<file path="src/rtl/seg_scan_pkg.sv">
// Shared definitions for 7-segment scan readback: FSM states, segment bit order,
// the hex glyph set and the decoder result record.
package seg_scan_pkg;

    typedef enum logic [1:0] {
        SYNC    = 2'd0,
        COLLECT = 2'd1,
        PUBLISH = 2'd2
    } state_e;

    localparam int SEG_A = 0;
    localparam int SEG_B = 1;
    localparam int SEG_C = 2;
    localparam int SEG_D = 3;
    localparam int SEG_E = 4;
    localparam int SEG_F = 5;
    localparam int SEG_G = 6;

    localparam logic [6:0] M_A = 7'd1 << SEG_A;
    localparam logic [6:0] M_B = 7'd1 << SEG_B;
    localparam logic [6:0] M_C = 7'd1 << SEG_C;
    localparam logic [6:0] M_D = 7'd1 << SEG_D;
    localparam logic [6:0] M_E = 7'd1 << SEG_E;
    localparam logic [6:0] M_F = 7'd1 << SEG_F;
    localparam logic [6:0] M_G = 7'd1 << SEG_G;

    localparam logic [6:0] PAT_0 = M_A | M_B | M_C | M_D | M_E | M_F;
    localparam logic [6:0] PAT_1 = M_B | M_C;
    localparam logic [6:0] PAT_2 = M_A | M_B | M_D | M_E | M_G;
    localparam logic [6:0] PAT_3 = M_A | M_B | M_C | M_D | M_G;
    localparam logic [6:0] PAT_4 = M_B | M_C | M_F | M_G;
    localparam logic [6:0] PAT_5 = M_A | M_C | M_D | M_F | M_G;
    localparam logic [6:0] PAT_6 = M_A | M_C | M_D | M_E | M_F | M_G;
    localparam logic [6:0] PAT_7 = M_A | M_B | M_C;
    localparam logic [6:0] PAT_8 = M_A | M_B | M_C | M_D | M_E | M_F | M_G;
    localparam logic [6:0] PAT_9 = M_A | M_B | M_C | M_D | M_F | M_G;
    localparam logic [6:0] PAT_A = M_A | M_B | M_C | M_E | M_F | M_G;
    localparam logic [6:0] PAT_B = M_C | M_D | M_E | M_F | M_G;
    localparam logic [6:0] PAT_C = M_A | M_D | M_E | M_F;
    localparam logic [6:0] PAT_D = M_B | M_C | M_D | M_E | M_G;
    localparam logic [6:0] PAT_E = M_A | M_D | M_E | M_F | M_G;
    localparam logic [6:0] PAT_F = M_A | M_E | M_F | M_G;
    localparam logic [6:0] BLANK_PAT = 7'h00;

    typedef struct packed {
        logic       valid;
        logic       blank;
        logic [3:0] nibble;
    } seg_dec_t;

    function automatic logic is_onehot8(input logic [7:0] v);
        return (v != 8'd0) && ((v & (v - 8'd1)) == 8'd0);
    endfunction

endpackage

</file>
<file path="src/rtl/seg7_pattern_decode.sv">
// Combinational glyph decoder: active-high segment pattern to hex nibble,
// with a blank flag for all-off and valid cleared for anything unrecognised.
module seg7_pattern_decode
    import seg_scan_pkg::*;
(
    input  logic [6:0] pattern,
    output seg_dec_t   dec
);

    always_comb begin
        dec = '{valid: 1'b1, blank: 1'b0, nibble: 4'h0};
        case (pattern)
            PAT_0:     dec.nibble = 4'h0;
            PAT_1:     dec.nibble = 4'h1;
            PAT_2:     dec.nibble = 4'h2;
            PAT_3:     dec.nibble = 4'h3;
            PAT_4:     dec.nibble = 4'h4;
            PAT_5:     dec.nibble = 4'h5;
            PAT_6:     dec.nibble = 4'h6;
            PAT_7:     dec.nibble = 4'h7;
            PAT_8:     dec.nibble = 4'h8;
            PAT_9:     dec.nibble = 4'h9;
            PAT_A:     dec.nibble = 4'hA;
            PAT_B:     dec.nibble = 4'hB;
            PAT_C:     dec.nibble = 4'hC;
            PAT_D:     dec.nibble = 4'hD;
            PAT_E:     dec.nibble = 4'hE;
            PAT_F:     dec.nibble = 4'hF;
            BLANK_PAT: dec.blank  = 1'b1;
            default:   dec.valid  = 1'b0;
        endcase
    end

endmodule

</file>
<file path="src/rtl/seg_scan_decoder.sv">
// Reads a multiplexed 8-digit 7-segment scan back into hex values, publishing a
// full frame once every digit has been captured after syncing on digit 0.
module seg_scan_decoder
    import seg_scan_pkg::*;
#(
    parameter bit DIGIT_ACTIVE_LOW = 1'b1,
    parameter bit SEG_ACTIVE_LOW   = 1'b1,
    parameter int STABLE_CYCLES    = 4
) (
    input  logic        clk,
    input  logic        rst,
    input  logic [7:0]  DIGIT,
    input  logic [6:0]  SEG,
    input  logic        err_clr,
    output logic [31:0] frame_value,
    output logic [7:0]  frame_blank,
    output logic        frame_valid,
    output logic [15:0] frame_count,
    output logic        err_pattern,
    output logic        err_select
);

    localparam logic [3:0] STABLE_N = 4'(STABLE_CYCLES);

    function automatic logic [3:0] sat_inc(input logic [3:0] c);
        return (c >= STABLE_N) ? STABLE_N : c + 4'd1;
    endfunction

    logic [7:0]  sel_p0_d, sel_p0_q;
    logic [6:0]  seg_p0_d, seg_p0_q;
    logic [14:0] pair_p1_q;
    logic [3:0]  cnt_d, cnt_q;
    logic        pair_chg, cap_vld_p1;
    seg_dec_t    dec_p1;
    logic        sel_onehot;
    logic [2:0]  sel_idx;
    logic [7:0]  sel_bit;
    logic        wr_en, do_write, pat_err, sel_err;

    state_e      state_d, state_q;
    logic [7:0]  seen_d, seen_q;
    logic [31:0] shadow_d, shadow_q;
    logic [7:0]  sblank_d, sblank_q;
    logic [31:0] frame_value_d, frame_value_q;
    logic [7:0]  frame_blank_d, frame_blank_q;
    logic        frame_valid_d, frame_valid_q;
    logic [15:0] frame_count_d, frame_count_q;
    logic        err_pattern_d, err_pattern_q;
    logic        err_select_d, err_select_q;

    // Stage p0: polarity-normalised input register
    always_comb begin
        sel_p0_d = DIGIT_ACTIVE_LOW ? ~DIGIT : DIGIT;
        seg_p0_d = SEG_ACTIVE_LOW ? ~SEG : SEG;
    end

    always_ff @(posedge clk) begin
        sel_p0_q  <= sel_p0_d;
        seg_p0_q  <= seg_p0_d;
        pair_p1_q <= {sel_p0_q, seg_p0_q};
    end

    seg7_pattern_decode u_decode (
        .pattern (seg_p0_q),
        .dec     (dec_p1)
    );

    // Stage p1: stability counting and single-shot capture classification
    always_comb begin
        pair_chg   = ({sel_p0_q, seg_p0_q} != pair_p1_q);
        cnt_d      = pair_chg ? 4'd1 : sat_inc(cnt_q);
        cap_vld_p1 = (cnt_d == STABLE_N) && (pair_chg || (cnt_q != STABLE_N));
        sel_onehot = is_onehot8(sel_p0_q);
        sel_idx    = 3'd0;
        for (int k = 0; k < 8; k++) begin
            if (sel_p0_q[k]) sel_idx = 3'(k);
        end
        sel_bit  = 8'd1 << sel_idx;
        wr_en    = cap_vld_p1 && sel_onehot && dec_p1.valid;
        pat_err  = cap_vld_p1 && sel_onehot && !dec_p1.valid;
        sel_err  = cap_vld_p1 && (sel_p0_q != 8'd0) && !sel_onehot;
        do_write = wr_en && ((state_q != SYNC) || (sel_idx == 3'd0));
    end

    always_comb begin
        state_d       = state_q;
        seen_d        = seen_q;
        shadow_d      = shadow_q;
        sblank_d      = sblank_q;
        frame_value_d = frame_value_q;
        frame_blank_d = frame_blank_q;
        frame_valid_d = 1'b0;
        frame_count_d = frame_count_q;
        err_pattern_d = (err_pattern_q && !err_clr) || pat_err;
        err_select_d  = (err_select_q && !err_clr) || sel_err;

        if (do_write) begin
            shadow_d[4*sel_idx +: 4] = dec_p1.nibble;
            sblank_d[sel_idx]        = dec_p1.blank;
        end

        case (state_q)
            SYNC: begin
                if (do_write) begin
                    seen_d  = 8'h01;
                    state_d = COLLECT;
                end
            end
            COLLECT: begin
                if (do_write) begin
                    seen_d = seen_q | sel_bit;
                    if (seen_d == 8'hFF) begin
                        state_d       = PUBLISH;
                        frame_value_d = shadow_d;
                        frame_blank_d = sblank_d;
                        frame_valid_d = 1'b1;
                        frame_count_d = frame_count_q + 16'd1;
                    end
                end
            end
            PUBLISH: begin
                // A capture landing here belongs to the next frame
                seen_d  = do_write ? sel_bit : 8'h00;
                state_d = COLLECT;
            end
            default: state_d = SYNC;
        endcase
    end

    always_ff @(posedge clk) begin
        if (rst) begin
            state_q       <= SYNC;
            cnt_q         <= '0;
            seen_q        <= '0;
            shadow_q      <= '0;
            sblank_q      <= '0;
            frame_value_q <= '0;
            frame_blank_q <= '0;
            frame_valid_q <= 1'b0;
            frame_count_q <= '0;
            err_pattern_q <= 1'b0;
            err_select_q  <= 1'b0;
        end else begin
            state_q       <= state_d;
            cnt_q         <= cnt_d;
            seen_q        <= seen_d;
            shadow_q      <= shadow_d;
            sblank_q      <= sblank_d;
            frame_value_q <= frame_value_d;
            frame_blank_q <= frame_blank_d;
            frame_valid_q <= frame_valid_d;
            frame_count_q <= frame_count_d;
            err_pattern_q <= err_pattern_d;
            err_select_q  <= err_select_d;
        end
    end

    assign frame_value = frame_value_q;
    assign frame_blank = frame_blank_q;
    assign frame_valid = frame_valid_q;
    assign frame_count = frame_count_q;
    assign err_pattern = err_pattern_q;
    assign err_select  = err_select_q;

endmodule

</file>
<file path="config.mk">
export PLATFORM = ihp-sg13g2
export DESIGN_NAME = seg_scan_decoder
export DESIGN_NICKNAME = d
export VERILOG_FILES = /design/src/rtl/seg_scan_pkg.sv /design/src/rtl/seg7_pattern_decode.sv /design/src/rtl/seg_scan_decoder.sv
export SDC_FILE = /design/constraint.sdc
export NUM_CORES = 1
export LEC_CHECK = 0
export ABC_AREA = 1
export BUFFER_PORTS_ARGS = -buffer_cell sg13g2_buf_2
export CAP_MARGIN = 30
export CORE_ASPECT_RATIO = 1.4
export CORE_MARGIN = 35
export CORE_UTILIZATION = 33
export DETAILED_ROUTE_END_ITERATION = 8
export GPL_ROUTABILITY_DRIVEN = 0
export PLACE_DENSITY = 0.62
export SLEW_MARGIN = 40
export SYNTH_ARGS = -nofsm -noshare
export SYNTH_HDL_FRONTEND = slang
export SYNTH_SLANG_ARGS = --single-unit
</file>
<file path="constraint.sdc">
create_clock -name clk -period 3.6 [get_ports clk]
set_input_delay 0.72 -clock clk [delete_from_list [all_inputs] [get_ports clk]]
set_output_delay 0.72 -clock clk [all_outputs]
set_load 0.1 [all_outputs]
</file>
**Word level (Yosys, flattened, before mapping)**

Index checks and enable logic that the tools add are counted.

- Register bits after elaboration: 143
- Input port bits: 18

- Add/subtract/negate cells: 4
- Order comparisons: 3
- Eq/ne operators: 25
- Shifts and indexed selects: 3
- Mux-type cells: 27
- Bitwise gates (word level): 6
- Reduce and logical (&&, ||, !) cells: 30

Operators with widths:

| cell | number |
|---|---|
| $eq 7x7->1 const B | 12 |
| $pmux 4 s15 | 1 |
| $neg 5->34 | 1 |
| $shift 4x34->32 const A | 1 |
| $shiftx 4x34->32 | 1 |
| $bwmux 32 | 1 |
| $mux 32 | 1 |
| $mux 8 | 4 |
| $pmux 8 s3 | 1 |
| $mux 3 | 6 |
| $reduce_or 17->1 | 1 |
| $add 16x1->16 const B | 1 |
| $ne 15x15->1 | 1 |
| $eq 7x3->1 const B | 2 |
| $eq 7x6->1 const B | 2 |
| $logic_and 1x1->1 | 11 |
| $reduce_and 3->1 | 3 |
| $and 8x8->8 | 1 |
| $bwmux 8 | 1 |
| $eq 8x8->1 const B | 1 |
| $logic_not 8->1 | 1 |
| $mux 4 | 2 |
| $not 8->8 | 1 |
| $or 8x8->8 | 1 |
| other kinds (26) | 40 |

**Logic depth before layout (Yosys ltp)**

Gate-level depths: netlist of the first run.

- Depth after elaboration: 13
- Depth in mapped cells: 17
- Depth with buffers taken out: 16

**Hierarchy**

Synthesis of the first run repeated with hierarchy kept, for this count alone.

- Cells, all modules: 839
- Area total of the unflattened synthesis: 13092.6 um2

By module, submodules not included:

| module | instances | cells an instance | area an instance (um2) | sequential area each (um2) |
|---|---|---|---|---|
| seg_scan_decoder | 1 | 759 | 12430.4 | 6956.4 |
| seg7_pattern_decode | 1 | 80 | 662.2 | 0.0 |

**Worst setup path after synthesis of the first run**

Ideal clock, no wire load.

- Path type: reg-to-reg
- From: register frame_count_q[0], in the netlist frame_count[0]
- To: register frame_count_q[15], in the netlist frame_count[15]
- Setup time: 126 ps
- Arrival: 1618 ps
- Required time: 3474 ps
- Slack: 1856 ps
- Stages on the path, launching flop included: 12
- Path buffers: 0
- Period minus slack after synthesis: 1744 ps
- Cell sequence: dfrbpq_1 -> nand2_1 -> nor2b_1 -> nand2_1 -> nor2_1 -> inv_1 -> nor2_1 -> nand3_1 -> nor2b_1 -> xor2_1 -> nand2_1 -> a21oi_1

- Cells in the longest elaborated chain, start to end: 1

RTL lines:

| element | line | text |
|---|---|---|
| start: declaration | seg_scan_decoder.sv:47 | `logic [15:0] frame_count_d, frame_count_q;` |
| start signal: assignment | seg_scan_decoder.sv:152 | `frame_count_q <= frame_count_d;` |
| $add 16x1->16 | seg_scan_decoder.sv:117 | `frame_count_d = frame_count_q + 16'd1;` |

Every way passes these cells.
A chain may end at the register's enable or synchronous reset.

**Worst setup path in the final report of the first run**

- From: register sel_p0_q[7]
- To: register frame_count_q[1], in the netlist frame_count[1]

- Cells in the longest elaborated chain, start to end: 8

RTL lines:

| element | line | text |
|---|---|---|
| start: declaration | seg_scan_decoder.sv:29 | `logic [7:0] sel_p0_d, sel_p0_q;` |
| start signal: assignment | seg_scan_decoder.sv:58 | `sel_p0_q <= sel_p0_d;` |
| $sub 8x1->8 / $ne 15x15->1 (equally long branches) | seg_scan_pkg.sv:52, seg_scan_decoder.sv:70 |  |
| $and 8x8->8 / $mux 4 (equally long branches) | seg_scan_pkg.sv:52, seg_scan_decoder.sv:71 |  |
| $logic_not 8->1 / $eq 4x3->1 (equally long branches) | seg_scan_pkg.sv:52, seg_scan_decoder.sv:72 |  |
| $logic_and 1x1->1, on equally long branches | seg_scan_pkg.sv:52, seg_scan_decoder.sv:72 |  |
| $logic_and 1x1->1 (2 in a row) | seg_scan_decoder.sv:79 | `wr_en = cap_vld_p1 && sel_onehot && dec_p1.valid;` |
| $logic_and 1x1->1 | seg_scan_decoder.sv:82 | `do_write = wr_en && ((state_q != SYNC) \|\| (sel_idx == 3'd0));` |
| $reduce_and 3->1 (no source line) (*) | -- |  |

Mark *: on every way between the ends. The rest lies on a longest branch, timed or not.

==> flow_summary.ini, run 1 <==
[outcome]
outcome = complete, but fails checks
violations_in_the_final_reports = fanout limit

[grt]
antenna_violations_before_repair = 0
vias_in_the_first_global_route = 5877
overall_routing_resource_usage_pct = 4.590
globalRoute.totalOverflow = 0
global_route_wire_length_before_repair_um = 37620
maximum_number_of_pins_on_one_net_before_global_route_repair = 17

[worst_setup_path]
cp-startpoint = sel_p0_q[7]
critical-path-max-stage-delay_ns = 0.25
crit_path_max_fanout = 8
required_ns = 3.86
worstPathCellList = nor2_2, nand2_2, nand2_1, nand3_1, nor2_1, nand3_1, nor2_2, nand2_1, inv_2, nand2_1, buf_1, buf_1, buf_1, o21ai_1, nor2_1
r2r.worst_path.cells = 15
worst-endpoint-arrival_ns = 2.48
critical-path-slowest-cell = sg13g2_dfrbpq_1
cp-end-kind = register
ff2ff_setup_slack_ns = 1.38
critPathKind = register to register
crit-reg2reg-capture = frame_count[1]
timing.rr.start = sel_p0_q[7]
critical_path.startpoint_type = register

[yosys]
synth.yosys.seq_area_share_pct = 54.29
synthesis.yosys.warnings = 1
ys_seq_elements = 142
post_synth_inst_count = 833
yosysUniqueCellTypes = 29
synth.avg_cell_area_sq_um = 15.38
syn_area_sq_um = 12810

[clock_network]
clock_slew_at_reported_path_ffs_ns = 0.02
tritoncts_clock_tree = built
root_buffer = sg13g2_buf_8
htree_num_levels = 5
cts_sink_cnt = 142
cts-root-to-sink-buffers = 3
cts_made_buffers = 49
number_of_buffers_inserted_by_hold_repair_at_cts = 0
post-cts-setup-buffer-count = 0
clock_network_latency_to_the_later_pin_of_the_worst_skew_pair_ns = 0.38
post_cts_resized = 0

[layout]
area.sequential_sq_um = 6956
final-instance-count-excl-fill = 1115
final_util_pct = 42.25
synthToLayoutAreaGrowth_pct = 24.21
total_area_of_multi_input_combinational_cells_sq_um = 4964
final_area_sq_um = 15920
fillCellCount = 2378
layout-drive-gt1-share_pct = 14.89
antenna-diode-count = 0
most_common_cell_after_layout_fill_and_taps_aside = sg13g2_nor2_1
finalNetCount = 1121
commonest_cells_after_routing_fill_and_taps_aside = sg13g2_nor2_1, sg13g2_dfrbpq_1, sg13g2_tiehi, sg13g2_nand2_1, sg13g2_inv_1

[min_path]
min-delay-start = sel_p0_q[2]
min_to = pair_p1_q[9]
hp-class = register to register
min_path_cells = 0

[sta]
fmaxAchievable_mhz = 450.6
setup_viol = 0
final.min_clock_period_ns = 2.219
drv_fanout = 1
final_min_period_over_clock_period_pct = 61.65
hold_vio_cnt_final = 0
slew_of_the_pin_with_the_lowest_slew_margin_ns = 0.4433
fin_skew_ns = 0.01344
totalNegativeSetupSlack_ns = 0
timing_max_transition_violations_final = 0
rsz_0062_raised_after_global_routing = false
slew_headroom_pct = 82.32

[power_and_ir_drop]
worst_ir_drop_vdd_mv = 2.911
swShare_pct = 15.53
clock_power_share_pct = 45.9
power.internal_mw = 3.495
share_comb_of_total_power_pct = 2.1
share_seq_of_total_power_pct = 52.0
total_switching_power_mw = 0.6429
power.static_leakage_nw = 1427
power.density_nw_per_um2 = 260.1

[placed_design]
place_hpwl_um = 19000
detailed_place.area_sq_um = 14340
placement.io_buffers = 76
numPlacedInstances = 1052

[die]
die-area_sq_um = 71710
tapcell.inserted = 0
core_region_area_sq_um = 37670
initial_core_util_pct = 34.02
boundaryPins = 77
die_boundary_width_um = 236.5
die-height_um = 303.2
core_rows = 60

[routing]
router_iterations_before_antenna_repair = 4
dr.first_iter.drc_count = 235
route.vias.total = 5716
wire_per_inst_um = 21.89
routed_via_density = 5.126
detail_route.drc_violations = 0
ant_nets_after_route = 0
finalWirelength_um = 24410

[run]
maxCapViolCount = 0
metrics by stage:
step | hold slack, ns | worst slack [ns] | power, mW
global route | 0.2460 | 1.075 | 4.260
global placement | 0.2371 | 1.394 | 2.253
CTS | 0.2479 | 1.354 | 4.168
floorplan | 0.2118 | 1.856 | 2.233
detailed placement | 0.2436 | 1.374 | 2.253
finish | 0.2439 | 1.381 | 4.139
logic make-up after synthesis:
group / count (synthesis) / synth area share, %
simple gates: 458 / 29.18
flops: 142 / 54.29
buf+inv: 111 / 6.910
compound gates: 100 / 7.179
xor+xnor: 21 / 2.379
other cells: 1 / 0.05664
cell type report:
type / count / area share, %
Tie cell: 142 / 6.475
Sequential cell: 142 / 43.71
Clock inverter: 14 / 0.4788
Clock buffer: 49 / 9.451
Timing Repair Buffer: 115 / 6.110
Inverter: 74 / 2.588
Multi-Input combinational cell: 579 / 31.19
state kept, by name (all words and copies together), names as in the netlist:
name	flops
err_pattern	1
frame_value	32
frame_valid	1
sel_p0_q	8
state_q	2
seg_p0_q	7
err_select	1
frame_count	16
frame_blank	8
seen_q	8
cnt_q	3
shadow_q	32
pair_p1_q	15
sblank_q	8
per-layer routing:
metal   vias up  routed length, um  track usage (%)  part of all wire [%]
Metal1     3158                  -                -                     -
Metal2     2484              13920            11.81                    57
Metal3       72               9984            6.905                    41
Metal4        2                462           0.1008                   1.9
Metal5        -                 36                0                  0.15
power groups by stage:
stage	Combinational, mW	Sequential (mW)	Clock [mW]
final	0.0859	2.15	1.90
after global routing	0.0985	2.15	2.01
after CTS	0.0837	2.15	1.93
after detailed placement	0.0833	2.17	0
after global placement	0.0834	2.17	0
after floorplan	0.0667	2.17	0
synth_stat cells:
cell	instances	area (sq um)
sg13g2_buf_4	7	101.6
sg13g2_nor2_2	10	108.9
sg13g2_dfrbpq_1	142	6956
sg13g2_nand2_2	16	174.2
sg13g2_buf_1	17	123.4
sg13g2_nor2b_1	38	344.7
sg13g2_a22oi_1	1	10.85
sg13g2_xnor2_1	18	261.3
sg13g2_a21oi_1	48	435.5
sg13g2_nand3_1	37	335.7
sg13g2_nand2_1	140	1016
sg13g2_nor3_1	35	317.5
sg13g2_a21oi_2	1	14.52
sg13g2_buf_2	4	36.29
sg13g2_and4_1	1	14.52
sg13g2_xor2_1	3	43.55
sg13g2_nor3_2	1	16.33
sg13g2_nor2_1	145	1052
sg13g2_inv_1	69	375.6
sg13g2_nand4_1	3	32.66
sg13g2_a221oi_1	1	14.52
sg13g2_o21ai_1	49	444.5
sg13g2_buf_8	9	212.3
sg13g2_and2_1	17	154.2
sg13g2_inv_2	5	36.29
sg13g2_nand3b_1	2	25.40
sg13g2_tiehi	1	7.258
sg13g2_nand2b_1	5	45.36
sg13g2_nor2b_2	8	101.6
worst max-delay path by stage:
| stage | to | slack, ns |
|---|---|---|
| detailed placement | frame_count[1] | 1.37 |
| global route | frame_count[3] | 1.07 |
| finish | frame_count[1] | 1.38 |
| CTS | frame_count[1] | 1.35 |
| global placement | frame_count[1] | 1.39 |
| floorplan | frame_count[15] | 1.86 |
worst max-delay path: cells and delay by family (launching register included):
| family | cells | cell delay (ns) |
|---|---|---|
| compound gates | 1 | 0.11 |
| flops | 1 | 0.25 |
| simple gates | 10 | 1.16 |
| buf+inv | 4 | 0.58 |
(Power assumes the default switching activity.)
==> run 2: changes to the inputs <==
==> constraint.sdc (replaced) <==
create_clock -name clk -period 2.1 [get_ports clk]
set_input_delay 0.42 -clock clk [delete_from_list [all_inputs] [get_ports clk]]
set_output_delay 0.42 -clock clk [all_outputs]
set_load 0.1 [all_outputs]
==> flow_summary.ini, run 2 (synthesized netlist as in run 1, its figures left out) <==
[sta]
hold_vio_cnt_final = 0
totalNegativeSetupSlack_ns = 0
drv_fanout = 1
hold_slack_ns = 0.1582
rsz_0062_raised_after_global_routing = true
final.min_clock_period_ns = 1.894
slew_of_the_pin_with_the_lowest_slew_margin_ns = 0.2785
fin_skew_ns = 0.008120
final_min_period_over_clock_period_pct = 90.20
timing_max_transition_violations_final = 0
fmaxAchievable_mhz = 527.9
slew_headroom_pct = 88.89
setup_viol = 0

[clock_network]
number_of_buffers_inserted_by_hold_repair_at_cts = 0
root_buffer = sg13g2_buf_8
cts-root-to-sink-buffers = 3
cts_sink_cnt = 142
htree_num_levels = 5
tritoncts_clock_tree = built
cts_made_buffers = 49
clock_network_latency_to_the_later_pin_of_the_worst_skew_pair_ns = 0.37
clock_slew_at_reported_path_ffs_ns = 0.03

[layout]
commonest_cells_after_routing_fill_and_taps_aside = sg13g2_nor2_1, sg13g2_tiehi, sg13g2_dfrbpq_1, sg13g2_nand2_1, sg13g2_buf_2
final_area_sq_um = 16240
most_common_cell_after_layout_fill_and_taps_aside = sg13g2_nor2_1
antenna-diode-count = 0
final-instance-count-excl-fill = 1144
area.sequential_sq_um = 6962
fillCellCount = 2366
total_area_of_multi_input_combinational_cells_sq_um = 5006
synthToLayoutAreaGrowth_pct = 26.76
layout-drive-gt1-share_pct = 16.52
finalNetCount = 1150

[die]
tapcell.inserted = 0
core_rows = 60
die_boundary_width_um = 236.5
boundaryPins = 77
core_region_area_sq_um = 37670
die-height_um = 303.2
initial_core_util_pct = 34.02
die-area_sq_um = 71710

[grt]
maximum_number_of_pins_on_one_net_before_global_route_repair = 17
antenna_violations_before_repair = 0
globalRoute.totalOverflow = 0
vias_in_the_first_global_route = 5765
overall_routing_resource_usage_pct = 4.663
global_route_wire_length_before_repair_um = 38420

[power_and_ir_drop]
power.internal_mw = 5.993
power_mw = 7.087
swShare_pct = 15.41
power.density_nw_per_um2 = 436.3
power.static_leakage_nw = 1413
clock_power_share_pct = 45.8
total_switching_power_mw = 1.092
share_comb_of_total_power_pct = 2.1
share_seq_of_total_power_pct = 52.1
worst_ir_drop_vdd_mv = 8.773

[worst_setup_path]
worstPathCellList = xnor2_1, nand2_1, nor2_1, nand2_1, nor2_2, nand3_1, nor2_2, buf_1, nand3_1, buf_1, nor3_1, nor3_1, nor2b_1
critical-path-max-stage-delay_ns = 0.25
worst-endpoint-arrival_ns = 2.14
critical_path.startpoint_type = register
critPathKind = register to register
required_ns = 2.35
cp-end-kind = register
critical-path-slowest-cell = sg13g2_dfrbpq_1
crit_path_max_fanout = 8

[routing]
route.vias.total = 5860
router_iterations_before_antenna_repair = 4
dr.first_iter.drc_count = 214
routed_via_density = 5.122
ant_nets_after_route = 0
wire_per_inst_um = 21.88
detail_route.drc_violations = 0
finalWirelength_um = 25030

[outcome]
outcome = complete, but fails checks
violations_in_the_final_reports = fanout limit

[placed_design]
placement.io_buffers = 76
place_hpwl_um = 19520
detailed_place.area_sq_um = 14510
numPlacedInstances = 1069

[min_path]
hp-class = primary input to register

[run]
maxCapViolCount = 0
==> run 2: repair_timing <==
| item | CTS | global route |
|---|---|---|
| resized for setup | 0 | 13 |
| setup buffers | 0 | 12 |
| setup endpoints to repair | 0 | 80 |
==> run 2: path summary, 6_finish.rpt <==
kind	startpoint	end	slack (ns)	depth (start not counted)
worst max-delay path	sel_p0_q[4]	frame_value[24]	0.21	13
worst min-delay path	SEG[6]	seg_p0_q[6]	0.16	2
worst max register to register	sel_p0_q[4]	frame_value[24]	0.21	13
worst min register to register	seg_p0_q[2]	pair_p1_q[2]	0.25	0
==> run 2: critical path, delay by kind of cell, from the launching register on <==
family	cells	cell delay [ns]
flip-flops	1	0.25
buffers and inverters	2	0.29
XOR/XNOR	1	0.14
AND/OR/NAND/NOR	10	1.09
==> run 2: through the flow <==
step / utilization [%] / setup slack, ns
final: 43.12 / 0.2057
after global placement: 38.53 / 0.1401
after floorplan: - / 0.3563
after global routing: 43.12 / -0.03115
after CTS: 42.72 / 0.09837
after detailed placement: 38.53 / 0.1066
==> run 2: cell type report <==
| cell class | count | share of cell area [%] |
|---|---|---|
| tie | 142 | 6.345 |
| clock buffer | 49 | 9.261 |
| clock inverter | 14 | 0.4692 |
| timing repair buffer | 144 | 7.708 |
| inverter | 74 | 2.536 |
| sequential | 142 | 42.86 |
| multi-input combinational | 579 | 30.82 |
==> run 2: power groups by stage <==
stage	combinational (mW)	clock [mW]	sequential, mW
after detailed placement	0.144	0	3.72
after global placement	0.144	0	3.72
after floorplan	0.114	0	3.71
after CTS	0.145	3.29	3.69
after global routing	0.172	3.44	3.69
final	0.150	3.24	3.69
==> run 2: metal layers <==
metal / up-vias / global-route usage, % / routed length, um
Metal3: 94 / 6.842 / 10100
Metal2: 2552 / 12.31 / 14250
Metal4: 2 / 0 / 666
Metal1: 3212 / - / -
Metal5: - / 0 / 18
==> run 3: changes to the inputs <==
--- a/config.mk
+++ b/config.mk
@@ -10,10 +10,10 @@
 export CAP_MARGIN = 30
 export CORE_ASPECT_RATIO = 1.4
 export CORE_MARGIN = 35
-export CORE_UTILIZATION = 33
+export CORE_UTILIZATION = 30
 export DETAILED_ROUTE_END_ITERATION = 8
 export GPL_ROUTABILITY_DRIVEN = 0
-export PLACE_DENSITY = 0.62
+export PLACE_DENSITY = 0.58
 export SLEW_MARGIN = 40
 export SYNTH_ARGS = -nofsm -noshare
 export SYNTH_HDL_FRONTEND = slang
==> flow_summary.ini, run 3 (synthesized netlist as in run 1, its figures left out) <==
[sta]
totalNegativeSetupSlack_ns = 0
fmaxAchievable_mhz = 532.1
hold_slack_ns = 0.1544
final_min_period_over_clock_period_pct = 89.50
timing_max_transition_violations_final = 0
hold_vio_cnt_final = 0
slew_headroom_pct = 89.17
final.min_clock_period_ns = 1.879
setup_viol = 0
rsz_0062_raised_after_global_routing = false
slew_of_the_pin_with_the_lowest_slew_margin_ns = 0.2715
fin_skew_ns = 0.008823
drv_fanout = 1

[layout]
antenna-diode-count = 0
final_area_sq_um = 16080
commonest_cells_after_routing_fill_and_taps_aside = sg13g2_nor2_1, sg13g2_tiehi, sg13g2_dfrbpq_1, sg13g2_nand2_1, sg13g2_buf_2
finalNetCount = 1135
most_common_cell_after_layout_fill_and_taps_aside = sg13g2_nor2_1
final-instance-count-excl-fill = 1129
synthToLayoutAreaGrowth_pct = 25.53
layout-drive-gt1-share_pct = 16.03

[die]
boundaryPins = 77
die-area_sq_um = 76950
die-height_um = 314.5
tapcell.inserted = 0
core_rows = 63
core_region_area_sq_um = 41490
initial_core_util_pct = 30.88
die_boundary_width_um = 244.7

[power_and_ir_drop]
power_mw = 7.099
worst_ir_drop_vdd_mv = 13.83
power.static_leakage_nw = 1650
power.density_nw_per_um2 = 441.3

[routing]
router_iterations_before_antenna_repair = 4
finalWirelength_um = 25250
route.vias.total = 5715
dr.first_iter.drc_count = 264
wire_per_inst_um = 22.36
ant_nets_after_route = 0
routed_via_density = 5.062
detail_route.drc_violations = 0

[clock_network]
htree_num_levels = 5
clock_slew_at_reported_path_ffs_ns = 0.03
number_of_buffers_inserted_by_hold_repair_at_cts = 0
cts_made_buffers = 49
cts_sink_cnt = 142
root_buffer = sg13g2_buf_8
tritoncts_clock_tree = built
cts-root-to-sink-buffers = 3
clock_network_latency_to_the_later_pin_of_the_worst_skew_pair_ns = 0.37

[outcome]
violations_in_the_final_reports = fanout limit
outcome = complete, but fails checks

[worst_setup_path]
critPathKind = register to register
crit_path_max_fanout = 8
cp-end-kind = register
critical_path.startpoint_type = register
worst-endpoint-arrival_ns = 2.13
required_ns = 2.35

[grt]
globalRoute.totalOverflow = 0
antenna_violations_before_repair = 0
global_route_wire_length_before_repair_um = 38900
vias_in_the_first_global_route = 5907
maximum_number_of_pins_on_one_net_before_global_route_repair = 17
overall_routing_resource_usage_pct = 4.486

[min_path]
hp-class = primary input to register

[placed_design]
numPlacedInstances = 1062
place_hpwl_um = 19460
placement.io_buffers = 76
detailed_place.area_sq_um = 14460

[run]
maxCapViolCount = 0
==> run 3: area by class of cell <==
class / instances / area, sq um
fillers: 2709 / 25410
flip-flops and latches: 142 / 6958
multi-input cells: 579 / 4973
clock buffers: 49 / 1504
repair buffers: 129 / 1130
tie cells: 142 / 1031
inverters: 74 / 411.9
clock inverters: 14 / 76.20
==> run 3: report_power, final <==
part	internal, mW	switching [mW]
registers	3.67	0.0186
logic	0.0419	0.105
clock network	2.28	0.982
==> run 3: routing by layer <==
| metal | vias to the layer above | global-route usage, % | wire [um] |
|---|---|---|---|
| Metal1 | 3175 | - | - |
| Metal3 | 53 | 6.656 | 10360 |
| Metal4 | 0 | 0.1676 | 483 |
| Metal5 | - | 0 | 0 |
| Metal2 | 2487 | 11.61 | 14400 |
==> run 3: timing repair <==
action                                  in CTS  in global routing
gates resized for setup                      0                  6
endpoints found under the setup margin       0                 20
setup buffers                                0                  4
==> run 3: worst paths after layout <==
kind                    start              end  slack [ns]  cells after the start
setup / recovery  sel_p0_q[2]  frame_value[11]        0.22                     14
hold reg to reg   sel_p0_q[0]     pair_p1_q[7]        0.25                      0
hold / removal         SEG[6]      seg_p0_q[6]        0.15                      2
setup reg to reg  sel_p0_q[2]  frame_value[11]        0.22                     14
==> run 3: worst max-delay path, stage by stage (launching register included) <==
cell and delay [ns]:
sg13g2_dfrbpq_1 0.22, sg13g2_nor2_1 0.14, sg13g2_nand2_1 0.10, sg13g2_nand2_1 0.05, sg13g2_nand3_1 0.10, sg13g2_nor2_1 0.08
sg13g2_nand3_1 0.13, sg13g2_nor2_2 0.16, sg13g2_nand2_2 0.11, sg13g2_inv_2 0.05, sg13g2_nand2_1 0.10, sg13g2_buf_4 0.13
sg13g2_buf_1 0.16, sg13g2_nor3_1 0.18, sg13g2_nor2b_1 0.06
==> run 3: stage by stage <==
stage / setup slack (ns) / util, %
after floorplan: 0.3563 / -
after global placement: 0.1600 / 34.85
after detailed placement: 0.1541 / 34.85
after CTS: 0.1474 / 38.65
after global routing: 0.02530 / 38.76
final: 0.2206 / 38.76
